===== src/rtl/bool_lut_sweeper_pkg.sv =====
// Shared constants for the truth-table sweeper: FSM encoding,
// LUT width helper and the default truth table.
package bool_lut_sweeper_pkg;

    localparam logic [0:0] ST_IDLE  = 1'b0;
    localparam logic [0:0] ST_SWEEP = 1'b1;

    // F = z | (~x & y) over index {w,x,y,z}
    localparam logic [15:0] LUT_INIT_DEFAULT = 16'hAEAE;

    function automatic int unsigned lut_width(input int unsigned n);
        return 32'd1 << n;
    endfunction

endpackage


===== src/rtl/bool_lut_sweeper_counter.sv =====
// Exhaustive-sweep index counter with synchronous clear, enable
// and terminal-count flag (high when idx is all ones).
module sweep_counter #(
    parameter int unsigned N = 4
) (
    input  logic         clk,
    input  logic         rst_n,
    input  logic         clr_i,
    input  logic         en_i,
    output logic [N-1:0] idx_o,
    output logic         tc_o
);

    logic [N-1:0] idx_q;
    logic [N-1:0] idx_d;

    always_comb begin
        idx_d = idx_q;
        if (clr_i) begin
            idx_d = '0;
        end else if (en_i) begin
            idx_d = idx_q + 1'b1;
        end
    end

    always_ff @(posedge clk) begin
        if (!rst_n) begin
            idx_q <= '0;
        end else begin
            idx_q <= idx_d;
        end
    end

    assign idx_o = idx_q;
    assign tc_o  = &idx_q;

endmodule


===== src/rtl/bool_lut_sweeper.sv =====
// Runtime-loadable N_IN-input truth table with single-shot
// evaluation and an exhaustive sweep that counts minterms.
module bool_lut_sweeper
    import bool_lut_sweeper_pkg::*;
#(
    parameter int unsigned                  N_IN     = 4,
    parameter logic [lut_width(N_IN)-1:0]   LUT_INIT = LUT_INIT_DEFAULT
) (
    input  logic                        clk,
    input  logic                        rst_n,
    input  logic                        cfg_valid,
    output logic                        cfg_ready,
    input  logic [lut_width(N_IN)-1:0]  cfg_data,
    input  logic                        eval_valid,
    output logic                        eval_ready,
    input  logic [N_IN-1:0]             eval_in,
    input  logic                        sweep_start,
    input  logic                        sweep_abort,
    output logic                        sweep_busy,
    output logic                        sweep_done,
    output logic                        f_valid,
    output logic                        f_out,
    output logic [N_IN-1:0]             f_idx,
    output logic [N_IN:0]               ones_count
);

    localparam int unsigned LUT_W = lut_width(N_IN);
    localparam int unsigned OW    = N_IN + 1;

    logic [LUT_W-1:0] lut_q, lut_d;
    logic [0:0]       state_q, state_d;
    logic             fv_q, fv_d;
    logic             fo_q, fo_d;
    logic [N_IN-1:0]  fi_q, fi_d;
    logic             done_q, done_d;
    logic [N_IN:0]    ones_q, ones_d;

    logic             cnt_clr, cnt_en, cnt_tc;
    logic [N_IN-1:0]  idx;

    sweep_counter #(.N(N_IN)) u_cnt (
        .clk   (clk),
        .rst_n (rst_n),
        .clr_i (cnt_clr),
        .en_i  (cnt_en),
        .idx_o (idx),
        .tc_o  (cnt_tc)
    );

    assign cfg_ready  = (state_q == ST_IDLE);
    assign eval_ready = (state_q == ST_IDLE) & ~sweep_start;
    assign sweep_busy = (state_q == ST_SWEEP);

    always_comb begin
        lut_d   = lut_q;
        state_d = state_q;
        fv_d    = 1'b0;
        fo_d    = fo_q;
        fi_d    = fi_q;
        done_d  = 1'b0;
        ones_d  = ones_q;
        cnt_clr = 1'b0;
        cnt_en  = 1'b0;
        // single-shot reads lut_q, so a same-cycle load is not yet visible
        if (cfg_valid && cfg_ready) begin
            lut_d = cfg_data;
        end
        if (state_q == ST_IDLE) begin
            if (sweep_start) begin
                state_d = ST_SWEEP;
                cnt_clr = 1'b1;
                ones_d  = '0;
            end else if (eval_valid) begin
                fv_d = 1'b1;
                fo_d = lut_q[eval_in];
                fi_d = eval_in;
            end
        end else if (sweep_abort) begin
            state_d = ST_IDLE;
        end else begin
            fv_d   = 1'b1;
            fo_d   = lut_q[idx];
            fi_d   = idx;
            ones_d = ones_q + OW'(lut_q[idx]);
            cnt_en = ~cnt_tc;
            if (cnt_tc) begin
                done_d  = 1'b1;
                state_d = ST_IDLE;
            end
        end
    end

    always_ff @(posedge clk) begin
        if (!rst_n) begin
            lut_q   <= LUT_INIT;
            state_q <= ST_IDLE;
            fv_q    <= 1'b0;
            fo_q    <= 1'b0;
            fi_q    <= '0;
            done_q  <= 1'b0;
            ones_q  <= '0;
        end else begin
            lut_q   <= lut_d;
            state_q <= state_d;
            fv_q    <= fv_d;
            fo_q    <= fo_d;
            fi_q    <= fi_d;
            done_q  <= done_d;
            ones_q  <= ones_d;
        end
    end

    assign f_valid    = fv_q;
    assign f_out      = fo_q;
    assign f_idx      = fi_q;
    assign sweep_done = done_q;
    assign ones_count = ones_q;

endmodule


===== config.mk =====
export PLATFORM = ihp-sg13g2
export DESIGN_NAME = bool_lut_sweeper
export DESIGN_NICKNAME = d
export VERILOG_FILES = /design/src/rtl/bool_lut_sweeper_pkg.sv /design/src/rtl/bool_lut_sweeper_counter.sv /design/src/rtl/bool_lut_sweeper.sv
export SDC_FILE = /design/constraint.sdc
export NUM_CORES = 1
export LEC_CHECK = 0
export BUFFER_PORTS_ARGS = -buffer_cell sg13g2_buf_2
export CORE_AREA = 18 18 89 110
export CTS_CLUSTER_SIZE = 4
export DETAILED_ROUTE_END_ITERATION = 10
export DIE_AREA = 0 0 107 128
export HOLD_SLACK_MARGIN = 0.12
export PLACE_DENSITY = 0.84
export SLEW_MARGIN = 20
export SYNTH_ARGS = -nofsm -noshare
export SYNTH_HDL_FRONTEND = slang
export SYNTH_HIERARCHICAL = 1
export SYNTH_SLANG_ARGS = --single-unit

===== constraint.sdc =====
create_clock -name clk -period 1.49 [get_ports clk]
set_input_delay 0.0745 -clock clk [delete_from_list [all_inputs] [get_ports clk]]
set_output_delay 0.0745 -clock clk [all_outputs]
set_load 0.005 [all_outputs]

Yosys cells after proc, flatten, opt, wreduce, memory -nomap -nowiden. Cells that the tools add are included.

Logic and storage cells: 54. Register bits after elaboration: 33.

Reduce and logical (&&, ||, !) cells: 8. Bitwise operators: 5. Multiplexer cells: 27. $add $sub $neg: 2. Equal/unequal tests: 2. Order comparisons: 2.

Operator list (count): two-way mux 1 bit (18); two-way mux 4 bit (4); two-way mux 5 bit (3); < comparator 4 x 5 -> 1 bit (second input constant) (2); binary-select mux 1 bit (select 4 bit) (2); adder 5 x 1 -> 5 bit (1); adder 4 x 1 -> 4 bit (second input constant) (1); NOT 1 bit (4); AND reduction 4 bit (1); nonzero test 2 bit (2); AND reduction 3 bit (1); OR reduction 3 bit (1); != test 2 x 1 -> 1 bit (second input constant) (1); != test 2 bit (second input constant) (1); AND reduction 2 bit (1); OR reduction 2 bit (1); bitwise AND 1 bit (1); logical AND 1 bit (1).

Depth between registers and ports, before layout. Gate-level depths: netlist of run 1.

Depth in word-level cells: 5. Gate-level depth with buffers: 8. Gate-level depth less buffers: 6.

Modules after synthesis. Netlist of run 1, hierarchy kept.

Modules (own cells, without submodules): bool_lut_sweeper (times used 1, cells each 170, sequential area each 1420.7 sq um, area each 2997.4 sq um); sweep_counter (times used 1, cells each 18, sequential area each 196.0 sq um, area each 341.1 sq um).

Worst setup path after synthesis of run 1. No wires, ideal clock.

Kind: register to register. Start: register u_cnt.idx_q[0], in the netlist u_cnt/idx_o[0]. End: register ones_q[4], in the netlist ones_count[4]. Required time: 1.368 ns. Data arrival time: 1.036 ns. Cell stages (with the launch flop): 9. Setup slack: 0.332 ns. Library setup time: 0.122 ns. Clock period less this slack: 1.158 ns. Path buffers: 2. Cell sequence: dfrbpq_1 buf_8 mux4_1 nand2_1 nand3_1 o21ai_1 buf_4 nor4_2 mux2_1.

Longest elaborated chain between the ends: 5.

Ends and longest elaborated chain: start, declared (RTL line bool_lut_sweeper_counter.sv:14) `logic [N-1:0] idx_q;`; start signal, assigned (RTL line bool_lut_sweeper_counter.sv:30) `idx_q <= idx_d;`; binary-select mux 1 bit (select 4 bit) (RTL line bool_lut_sweeper.sv:84) `ones_d = ones_q + OW'(lut_q[idx]);`; two-way mux 1 bit (not written as such) (RTL line bool_lut_sweeper.sv:84); adder 5 x 1 -> 5 bit (RTL line bool_lut_sweeper.sv:84); two-way mux 5 bit (RTL line bool_lut_sweeper.sv:78) `end else if (sweep_abort) begin`; two-way mux 5 bit (RTL line bool_lut_sweeper.sv:68) `if (state_q == ST_IDLE) begin`; end signal, assigned (RTL line bool_lut_sweeper.sv:109) `ones_q <= ones_d;`; end, declared (RTL line bool_lut_sweeper.sv:36) `logic [N_IN:0] ones_q, ones_d;`.

No other way between the ends. The select of a mux whose other input is x is not followed. A chain may end at the register's enable or synchronous reset.

Worst setup path in the final report of run 1.
Start: register u_cnt.idx_q[0], in the netlist u_cnt/idx_o[0]. End: register ones_q[1], in the netlist ones_count[1].

The elaborated chain is that of the path after synthesis.

==> results of run 1 <==
cells in the mapped netlist (5+ instances only):
cell	n	area [µm²]
dfrbpq_1	33	1617
nand3_1	17	154.2
nor2b_1	6	54.43
nor2_1	9	65.32
o21ai_1	11	99.79
a21oi_1	5	45.36
mux2_1	11	199.6
mux4_1	7	266.7
nand2_1	35	254.0
buf_1	5	36.29
and2_1	18	163.3
worst register-to-register path: stages, from the launching register on:
cell and delay (ns):
dfrbpq_1 0.25, buf_1 0.20, nor2_1 0.07, a22oi_1 0.08, nand2_1 0.07, o21ai_1 0.14
buf_1 0.20, or4_1 0.13, nand3_1 0.08
repair_timing:
| action | in CTS | in global routing |
|---|---|---|
| endpoints found under the hold margin | 18 | 0 |
| hold buffers | 21 | 0 |
| endpoints found under the setup margin | 0 | 4 |
| gates resized for setup | 0 | 2 |
worst paths after layout:
| kind | startpoint | end |
|---|---|---|
| setup / recovery | u_cnt/idx_o[0] | ones_count[1] |
| setup reg to reg | u_cnt/idx_o[0] | ones_count[1] |
| hold reg to reg | f_out | f_out |
| hold / removal | cfg_valid | lut_q[5] |
area by class of cell:
type                       count  area share [%]
inverter                       4          0.5328
timing repair buffer          72           17.75
multi-input combinational    140           35.98
tie                           33           5.410
sequential                    33           36.52
clock inverter                 7          0.8607
clock buffer                   9           2.951
power groups by stage:
stage / clock network [mW] / registers, mW / logic, mW
2_1_floorplan: 0 / 1.25 / 0.134
3_3_place_gp: 0 / 1.26 / 0.184
3_5_place_dp: 0 / 1.26 / 0.190
4_1_cts: 0.468 / 1.25 / 0.228
5_1_grt: 0.514 / 1.25 / 0.256
6_report: 0.460 / 1.25 / 0.232
logic make-up (layout without fill, tap and decap cells):
kind of cell	Yosys count	count (layout)	synth area share [%]
AOI/OAI and AO/OA	18	18	5.108
xor gates and xnor gates	4	4	1.739
buffers and inverters	13	92	3.641
DFF	33	33	48.42
muxes	19	19	14.57
other	2	33	0.4348
and+or+nand+nor	99	99	26.09
flip-flops by register name (all words and copies together), names as in the netlist:
signal / cells
lut_q: 16
ones_count: 5
f_idx: 4
u_cnt/idx_o: 4
f_out: 1
f_valid: 1
sweep_busy: 1
sweep_done: 1
metrics by stage:
step | utilization, % | std cells | setup WS, ns
final | 69.16 | 298 | 0.1315
after global routing | 69.16 | 298 | 0.002289
after CTS | 69.05 | 298 | 0.02890
after detailed placement | 61.05 | 261 | 0.1671
after global placement | 61.05 | 261 | 0.2445
after floorplan | - | 219 | 0.3319
per-layer routing:
metal | up-vias | track usage, % | share of wire (%)
Metal5 | - | 0 | 0
Metal4 | 0 | 0 | 1.7
Metal3 | 22 | 9.986 | 38
Metal2 | 697 | 20.57 | 61
Metal1 | 859 | - | -
==> impl_metrics.py, run 1 <==
metrics = {
    "run_status": {
        "status": "finished clean",
    },
    "power": {
        "power_density_mw_per_mm2": 438.4,
        "power_frac_clock_pct": 23.7,
        "p_leak_nw": 152.5,
        "p_sw_share_pct": 17.91,
        "internal_power_mw": 1.593,
        "vdd_drop_max_uv": 2715,
        "power_frac_comb_pct": 12.0,
        "power_mw": 1.941,
        "pwr-share-seq_pct": 64.3,
        "p_switching_mw": 0.3476,
    },
    "cells_and_area": {
        "final_area_mm2": 0.004427,
        "layout_commonest_cell": "buf_2",
        "multi_input_area_mm2": 0.001593,
        "antenna_cells": 0,
        "layout_common_cells": "buf_2, nand2_1, dfrbpq_1, tiehi, dlygate4sd3_1",
        "areaGrowthSynthToFinish_pct": 32.61,
        "drive_above_1_share_pct": 18.79,
        "fillerInstances": 306,
        "seqCellArea_mm2": 0.001617,
        "finalNetCount": 319,
    },
    "floorplanning": {
        "ios": 41,
        "n_tap_cell": 0,
        "die_h_um": 128,
        "die-area_mm2": 0.01370,
        "coreArea_mm2": 0.006401,
        "initial_core_util_pct": 52.15,
        "die_w_um": 107,
        "rows": 24,
    },
    "synthesis": {
        "syn_area_per_cell_um2": 17.76,
        "ys.flop_type": "dfrbpq_1",
        "synth_area_mm2": 0.003338,
        "ys_types": 31,
        "yosysSeqAreaShare_pct": 48.42,
        "yosys_register_bits": 33,
        "ys_warn_count": 4,
        "syn_inst": 188,
    },
    "timing": {
        "setup_viol": 0,
        "max_freq_mhz": 736.1,
        "fin_crit_sh_pct": 91.17,
        "setup-tns-final_ns": 0,
        "rsz0062_at_grt": "false",
        "skew_ns": 0.005476,
        "drv_slew": 0,
        "drv_fanout": 0,
        "slew_headroom_pct": 90.91,
        "worst_slew_pin_slew_ns": 0.2278,
        "hold_viol": 0,
        "hold_slack_ns": 0.1549,
        "post-route-min-period_ns": 1.358,
    },
    "global_routing": {
        "track_usage_pct": 7.335,
        "grt_pass1_vias": 1626,
        "grt_start_max_net_pins": 9,
        "grt_pass1_wl_um": 10470,
        "antenna_found_initial": 0,
        "overflow": 0,
    },
    "placed_design": {
        "globalplace.congestion": 0.4760,
        "placed_area_mm2": 0.003908,
        "io_buffers": 40,
        "hpwl_um": 4950,
    },
    "detailed_routing": {
        "drtPass1Iterations": 4,
        "route.detailed.drc": 0,
        "drt-metal2-wl_um": 4027,
        "dr_wl_metal3_um": 2511,
        "antenna_left": 0,
        "drt-vias-per-instance": 5.295,
        "dr.first_iter.drc_count": 89,
        "wl_per_cell_um": 22.33,
        "routed_wl_um": 6655,
        "vias": 1578,
        "dr_wl_metal4_um": 116,
    },
    "setup_path": {
        "crit_arrival_ns": 1.46,
        "crit_path_start_kind": "flop",
        "cpMostUsedCell": "buf_1",
        "critPathRequiredTime_ns": 1.59,
        "reg2reg_slack_ns": 0.13,
        "slowest_stage": "dfrbpq_1",
        "cp_cell_sequence": "buf_1, nor2_1, a22oi_1, nand2_1, o21ai_1, buf_1, or4_1, nand3_1",
        "crit_cells": 8,
        "cp_num_buf_inv": 2,
        "crit_type": "flop to flop",
        "crit_fanout": 8,
        "end_kind": "flop",
        "r2r_cells": 8,
        "crit_family": "buffers and inverters",
        "cp_slowest_stage_delay_ns": 0.25,
    },
    "clock_tree": {
        "cts_buffers": 9,
        "cts_tree": "done",
        "clock_path_buffers": 2,
        "root_buffer": "buf_4",
        "clk_pin_slew_worst_paths_ns": 0.04,
        "insertion_delay_ns": 0.23,
        "cts_htree_levels": 3,
        "post_cts.repair.setup_buffers": 0,
        "cts_sinks": 33,
    },
    "flow_run": {
        "max_cap_violations": 0,
    },
    "hold_path": {
        "hold_class": "input pin to flop",
        "hold_path_depth": 4,
    },
}
Note: power is estimated with default switching activity, not from simulation.
==> inputs of run 2 (changes only) <==
- CORE_AREA: 18 18 89 110 -> 18 18 88 108
- CTS_BUF_LIST: unset -> sg13g2_buf_2
- DIE_AREA: 0 0 107 128 -> 0 0 106 126
- PLACE_DENSITY: 0.84 -> 0.87
==> run 2 against run 1 <==
  * Sequential power barely moved
  * Utilization up 3.0 points
  * Cell area shrank 1.4%
  * Register-to-register slack is essentially flat
  * Clock power is 25% lower
  * Largest power group unchanged
  * Non-clock buffer count is 1 lower
  * Wire length fell by 5.8%
  * Via count is 1.3% lower
  * Die area shrank 2.5%
==> impl_metrics.py, run 2 (synthesis results as in run 1) <==
metrics = {
    "floorplanning": {
        "die-area_mm2": 0.01336,
        "n_tap_cell": 0,
        "rows": 23,
        "die_w_um": 106,
        "coreArea_mm2": 0.006051,
        "initial_core_util_pct": 55.17,
        "ios": 41,
        "die_h_um": 126,
    },
    "setup_path": {
        "r2r_cells": 7,
        "end_kind": "flop",
        "crit_family": "buffers and inverters",
        "cp_num_buf_inv": 2,
        "critPathRequiredTime_ns": 1.61,
        "crit_fanout": 8,
        "crit_arrival_ns": 1.47,
        "crit_type": "flop to flop",
        "reg2reg_slack_ns": 0.14,
        "cp_slowest_stage_delay_ns": 0.40,
        "cp_cell_sequence": "inv_2, nor2_1, a21oi_2, dlygate4sd3_1, nor2b_1, nand2b_1, o21ai_1",
        "slowest_stage": "dlygate4sd3_1",
        "crit_path_start_kind": "flop",
        "timing.rr.end": "f_out",
        "timing.rr.start": "sweep_busy",
    },
    "clock_tree": {
        "clock_path_buffers": 2,
        "insertion_delay_ns": 0.25,
        "cts_htree_levels": 3,
        "clk_pin_slew_worst_paths_ns": 0.06,
        "cts_tree": "done",
        "cts_sinks": 33,
        "root_buffer": "buf_2",
        "post_cts.repair.setup_buffers": 0,
        "cts_buffers": 9,
    },
    "cells_and_area": {
        "largest_reg_flops": 16,
        "drive_above_1_share_pct": 18.86,
        "fillerInstances": 279,
        "layout_common_cells": "buf_2, nand2_1, tiehi",
        "finalNetCount": 318,
        "layout_commonest_cell": "buf_2",
        "areaGrowthSynthToFinish_pct": 30.71,
        "regMostFlops": "lut_q",
        "antenna_cells": 0,
    },
    "flow_run": {
        "max_cap_violations": 0,
    },
    "timing": {
        "rsz0062_at_grt": "false",
        "max_freq_mhz": 739.4,
        "drv_slew": 0,
        "slew_headroom_pct": 85.32,
        "fin_crit_sh_pct": 90.77,
        "drv_fanout": 0,
        "hold_slack_ns": 0.1430,
        "hold_viol": 0,
        "worst_slew_pin_slew_ns": 0.3680,
        "skew_ns": 0.01026,
        "setup-tns-final_ns": 0,
        "post-route-min-period_ns": 1.352,
        "setup_viol": 0,
    },
    "hold_path": {
        "hold_class": "input pin to flop",
        "hp-start": "sweep_start",
        "holdPathEnd": "sweep_busy",
        "hold_path_depth": 4,
    },
    "detailed_routing": {
        "routed_wl_um": 6267,
        "dr_wl_metal3_um": 2492,
        "drt-metal2-wl_um": 3661,
        "dr.first_iter.drc_count": 101,
        "drt-vias-per-instance": 5.246,
        "antenna_left": 0,
        "wl_per_cell_um": 21.10,
        "route.detailed.drc": 0,
        "dr_wl_metal4_um": 113,
        "vias": 1558,
        "drtPass1Iterations": 4,
    },
    "placed_design": {
        "globalplace.congestion": 0.4872,
        "io_buffers": 40,
        "hpwl_um": 4835,
    },
    "power": {
        "vdd_drop_max_uv": 3626,
        "p_leak_nw": 134.7,
        "power_density_mw_per_mm2": 415.9,
    },
    "global_routing": {
        "grt_start_max_net_pins": 9,
        "track_usage_pct": 7.024,
        "overflow": 0,
        "antenna_found_initial": 0,
        "grt_pass1_wl_um": 10180,
        "grt_pass1_vias": 1565,
    },
    "run_status": {
        "status": "finished clean",
    },
}
## run 2: cell types whose count changed in the layout (fill, tap and decap cells not counted)
cell / previous run / this run
nor2_1: 8 / 9
nor2b_1: 5 / 6
buf_8: 0 / 1
buf_4: 9 / 0
dlygate4sd3_1: 21 / 19
buf_2: 40 / 49
dfrbpq_1: 33 / 32
dfrbpq_2: 0 / 1
nor2b_2: 1 / 0
nor2_2: 1 / 0
## run 2: final cells by class
class	instances	area [µm²]	share of cell area, %
timing repair buffer	71	776.6	17.80
multi-input combinational	140	1586	36.34
inverter	4	23.59	0.5405
sequential	33	1618	37.09
tie	33	239.5	5.489
clock buffer	9	81.65	1.871
clock inverter	7	38.10	0.8732
## run 2: timing repair
action,CTS,global route
setup endpoints to repair,0,1
endpoints found under the hold margin,22,0
hold buffers,19,0
resized for setup,0,1
## run 2: how the worst max path moves through the flow
stage | startpoint | endpoint | slack (ns) | cells after the start
floorplan | u_cnt/idx_o[0] | ones_count[4] | 0.33 | 8
global placement | u_cnt/idx_o[0] | ones_count[2] | 0.27 | 7
detailed placement | u_cnt/idx_o[2] | ones_count[1] | 0.22 | 7
CTS | sweep_busy | f_out | 0.06 | 7
global route | sweep_busy | f_out | 0.06 | 7
finish | sweep_busy | f_out | 0.14 | 7
## run 2: layer usage
| metal | global-route usage (%) | up-vias | part of all wire, % |
|---|---|---|---|
| Metal2 | 18.69 | 677 | 58 |
| Metal3 | 10.33 | 23 | 40 |
| Metal4 | 0 | 0 | 1.8 |
| Metal1 | - | 858 | - |
| Metal5 | 0 | - | 0 |
## run 2: where the power goes
part | internal, mW | total (mW) | switching (mW)
Clock | 0.133 | 0.344 | 0.211
Sequential | 1.22 | 1.24 | 0.0231
Combinational | 0.130 | 0.226 | 0.0962
Total | 1.48 | 1.81 | 0.331
## run 2: per-stage QoR
step	total power, mW	utilization (%)	setup WS [ns]	std cells	cell area, µm²
4_1_cts	1.822	72.08	0.05718	297	4362
2_1_floorplan	1.387	-	0.3319	219	3563
3_5_place_dp	1.455	64.98	0.2200	262	3932
5_1_grt	1.889	72.11	0.05612	297	4364
3_3_place_gp	1.448	64.98	0.2657	262	3932
6_report	1.815	72.11	0.1375	297	4364
## run 2: worst register-to-register path: cells and delay by family (launching register included)
family / cells / stage delay, ns
AO/OA/AOI/OAI: 2 / 0.16
buffers and inverters: 2 / 0.50
flip-flops: 1 / 0.25
AND/OR/NAND/NOR: 3 / 0.31
==> inputs of run 3 (changes only) <==
- CORE_AREA: 18 18 88 108 -> 35 35 105 125
- DIE_AREA: 0 0 106 126 -> 0 0 140 160
- PLACE_DENSITY: 0.87 -> 0.82
==> run 3 against run 2 <==
  * Sequential power hardly changed
  * Critical path depth is 2 lower
  * Global-route usage is 2.8 points lower
  * Clock skew hardly changed
  * Final cell count is 0.67% higher
  * Setup slack worse by 0.026 ns
  * Power is 0.28% higher
  * Highest routed layer unchanged
  * Register-to-register slack worse by 0.03 ns
  * Cell area is 0.79% higher
==> impl_metrics.py, run 3 (synthesis results as in run 1) <==
metrics = {
    "run_status": {
        "status": "finished clean",
    },
    "hold_path": {
        "holdPathEnd": "sweep_busy",
        "hp-start": "sweep_start",
        "hold_class": "input pin to flop",
        "hold_path_depth": 4,
    },
    "placed_design": {
        "io_buffers": 40,
        "placed_area_mm2": 0.003932,
        "globalplace.congestion": 0.5195,
        "hpwl_um": 5334,
        "place_ws_ns": 0.2003,
        "numPlacedInstances": 262,
    },
    "cells_and_area": {
        "largest_reg_flops": 16,
        "antenna_cells": 0,
        "areaGrowthSynthToFinish_pct": 31.74,
        "layout_commonest_cell": "buf_2",
        "drive_above_1_share_pct": 18.73,
        "layout_common_cells": "buf_2, nand2_1, dfrbpq_1, tiehi, dlygate4sd3_1",
        "regMostFlops": "lut_q",
        "finalNetCount": 320,
        "multi_input_area_mm2": 0.001589,
        "fillerInstances": 281,
        "fin_cells": 299,
        "final_area_mm2": 0.004398,
        "seqCellArea_mm2": 0.001617,
    },
    "global_routing": {
        "track_usage_pct": 4.177,
        "grt_start_max_net_pins": 9,
        "overflow": 0,
        "antenna_found_initial": 0,
        "grt_pass1_wl_um": 10430,
        "grt_pass1_vias": 1588,
    },
    "setup_path": {
        "end_kind": "flop",
        "timing.rr.start": "sweep_busy",
        "reg2reg_slack_ns": 0.11,
        "critPathRequiredTime_ns": 1.62,
        "crit_path_start_kind": "flop",
        "crit_fanout": 8,
        "r2r_cells": 5,
        "crit_arrival_ns": 1.51,
        "timing.rr.end": "lut_q[5]",
        "crit_type": "flop to flop",
    },
    "detailed_routing": {
        "dr_wl_metal3_um": 3003,
        "dr_wl_metal4_um": 72,
        "routed_wl_um": 6948,
        "antenna_left": 0,
        "dr.first_iter.drc_count": 84,
        "route.detailed.drc": 0,
        "drtPass1Iterations": 4,
        "drt-metal2-wl_um": 3873,
        "drt-vias-per-instance": 5.221,
        "vias": 1561,
        "wl_per_cell_um": 23.24,
    },
    "clock_tree": {
        "cts_tree": "done",
        "cts_htree_levels": 3,
        "cts_buffers": 9,
        "cts_sinks": 33,
        "clk_pin_slew_worst_paths_ns": 0.06,
        "post_cts.repair.setup_buffers": 0,
        "clock_path_buffers": 2,
        "root_buffer": "buf_2",
        "insertion_delay_ns": 0.25,
    },
    "timing": {
        "worst_slew_pin_slew_ns": 0.3800,
        "setup-tns-final_ns": 0,
        "hold_viol": 0,
        "drv_slew": 0,
        "setup_viol": 0,
        "post-route-min-period_ns": 1.379,
        "setup_slack_ns": 0.1110,
        "skew_ns": 0.01014,
        "max_freq_mhz": 725.2,
        "fin_crit_sh_pct": 92.55,
        "hold_slack_ns": 0.1443,
        "slew_headroom_pct": 84.85,
        "rsz0062_at_grt": "false",
        "drv_fanout": 0,
    },
    "floorplanning": {
        "initial_core_util_pct": 55.17,
        "ios": 41,
        "coreArea_mm2": 0.006051,
        "die_h_um": 160,
        "rows": 23,
        "n_tap_cell": 0,
        "die-area_mm2": 0.02240,
        "die_w_um": 140,
    },
    "power": {
        "power_density_mw_per_mm2": 413.8,
        "p_leak_nw": 131.1,
        "vdd_drop_max_uv": 4247,
    },
    "flow_run": {
        "max_cap_violations": 0,
    },
}
run 3: what timing repair did:
item                                    4_1_cts  5_1_grt
gates resized for setup                       0        1
endpoints found under the setup margin        0        1
endpoints found under the hold margin        22        0
hold buffers                                 21        0
run 3: worst max path at each step:
| stage | slack, ns | to | from |
|---|---|---|---|
| floorplan | 0.33 | ones_count[4] | u_cnt/idx_o[0] |
| global placement | 0.27 | ones_count[2] | u_cnt/idx_o[0] |
| detailed placement | 0.20 | ones_count[1] | u_cnt/idx_o[0] |
| CTS | 0.09 | f_out | sweep_busy |
| global route | 0.05 | lut_q[5] | sweep_busy |
| finish | 0.11 | lut_q[5] | sweep_busy |
run 3: cell type report:
class | count | share of cell area (%)
clock inverters | 7 | 0.8663
clock buffers | 9 | 1.856
multi-input cells | 140 | 36.14
repair buffers | 73 | 18.40
tie cells | 33 | 5.446
flip-flops and latches | 33 | 36.76
inverters | 4 | 0.5363
run 3: stage by stage:
stage / total power, mW / utilization [%]
6_report: 1.820 / 72.68
3_5_place_dp: 1.456 / 64.98
3_3_place_gp: 1.451 / 64.98
5_1_grt: 1.887 / 72.68
2_1_floorplan: 1.387 / -
4_1_cts: 1.824 / 72.62
run 3: metal layers:
layer   vias up  global-route usage [%]  share of wire [%]
Metal1      861                       -                  -
Metal2      684                   10.67                 56
Metal3       16                   6.453                 43
Metal5        -                       0                  0
Metal4        0                       0                1.0
run 3: critical path, stage by stage, from the launching register on:
cell           delay [ns]
dfrbpq_1             0.25
nor2b_1              0.34
buf_1                0.19
nand2_1              0.07
nand3_1              0.05
dlygate4sd3_1        0.37
run 3: report_power, final:
part,switching [mW],internal (mW)
registers,0.0231,1.22
logic,0.0975,0.134
clock network,0.211,0.133
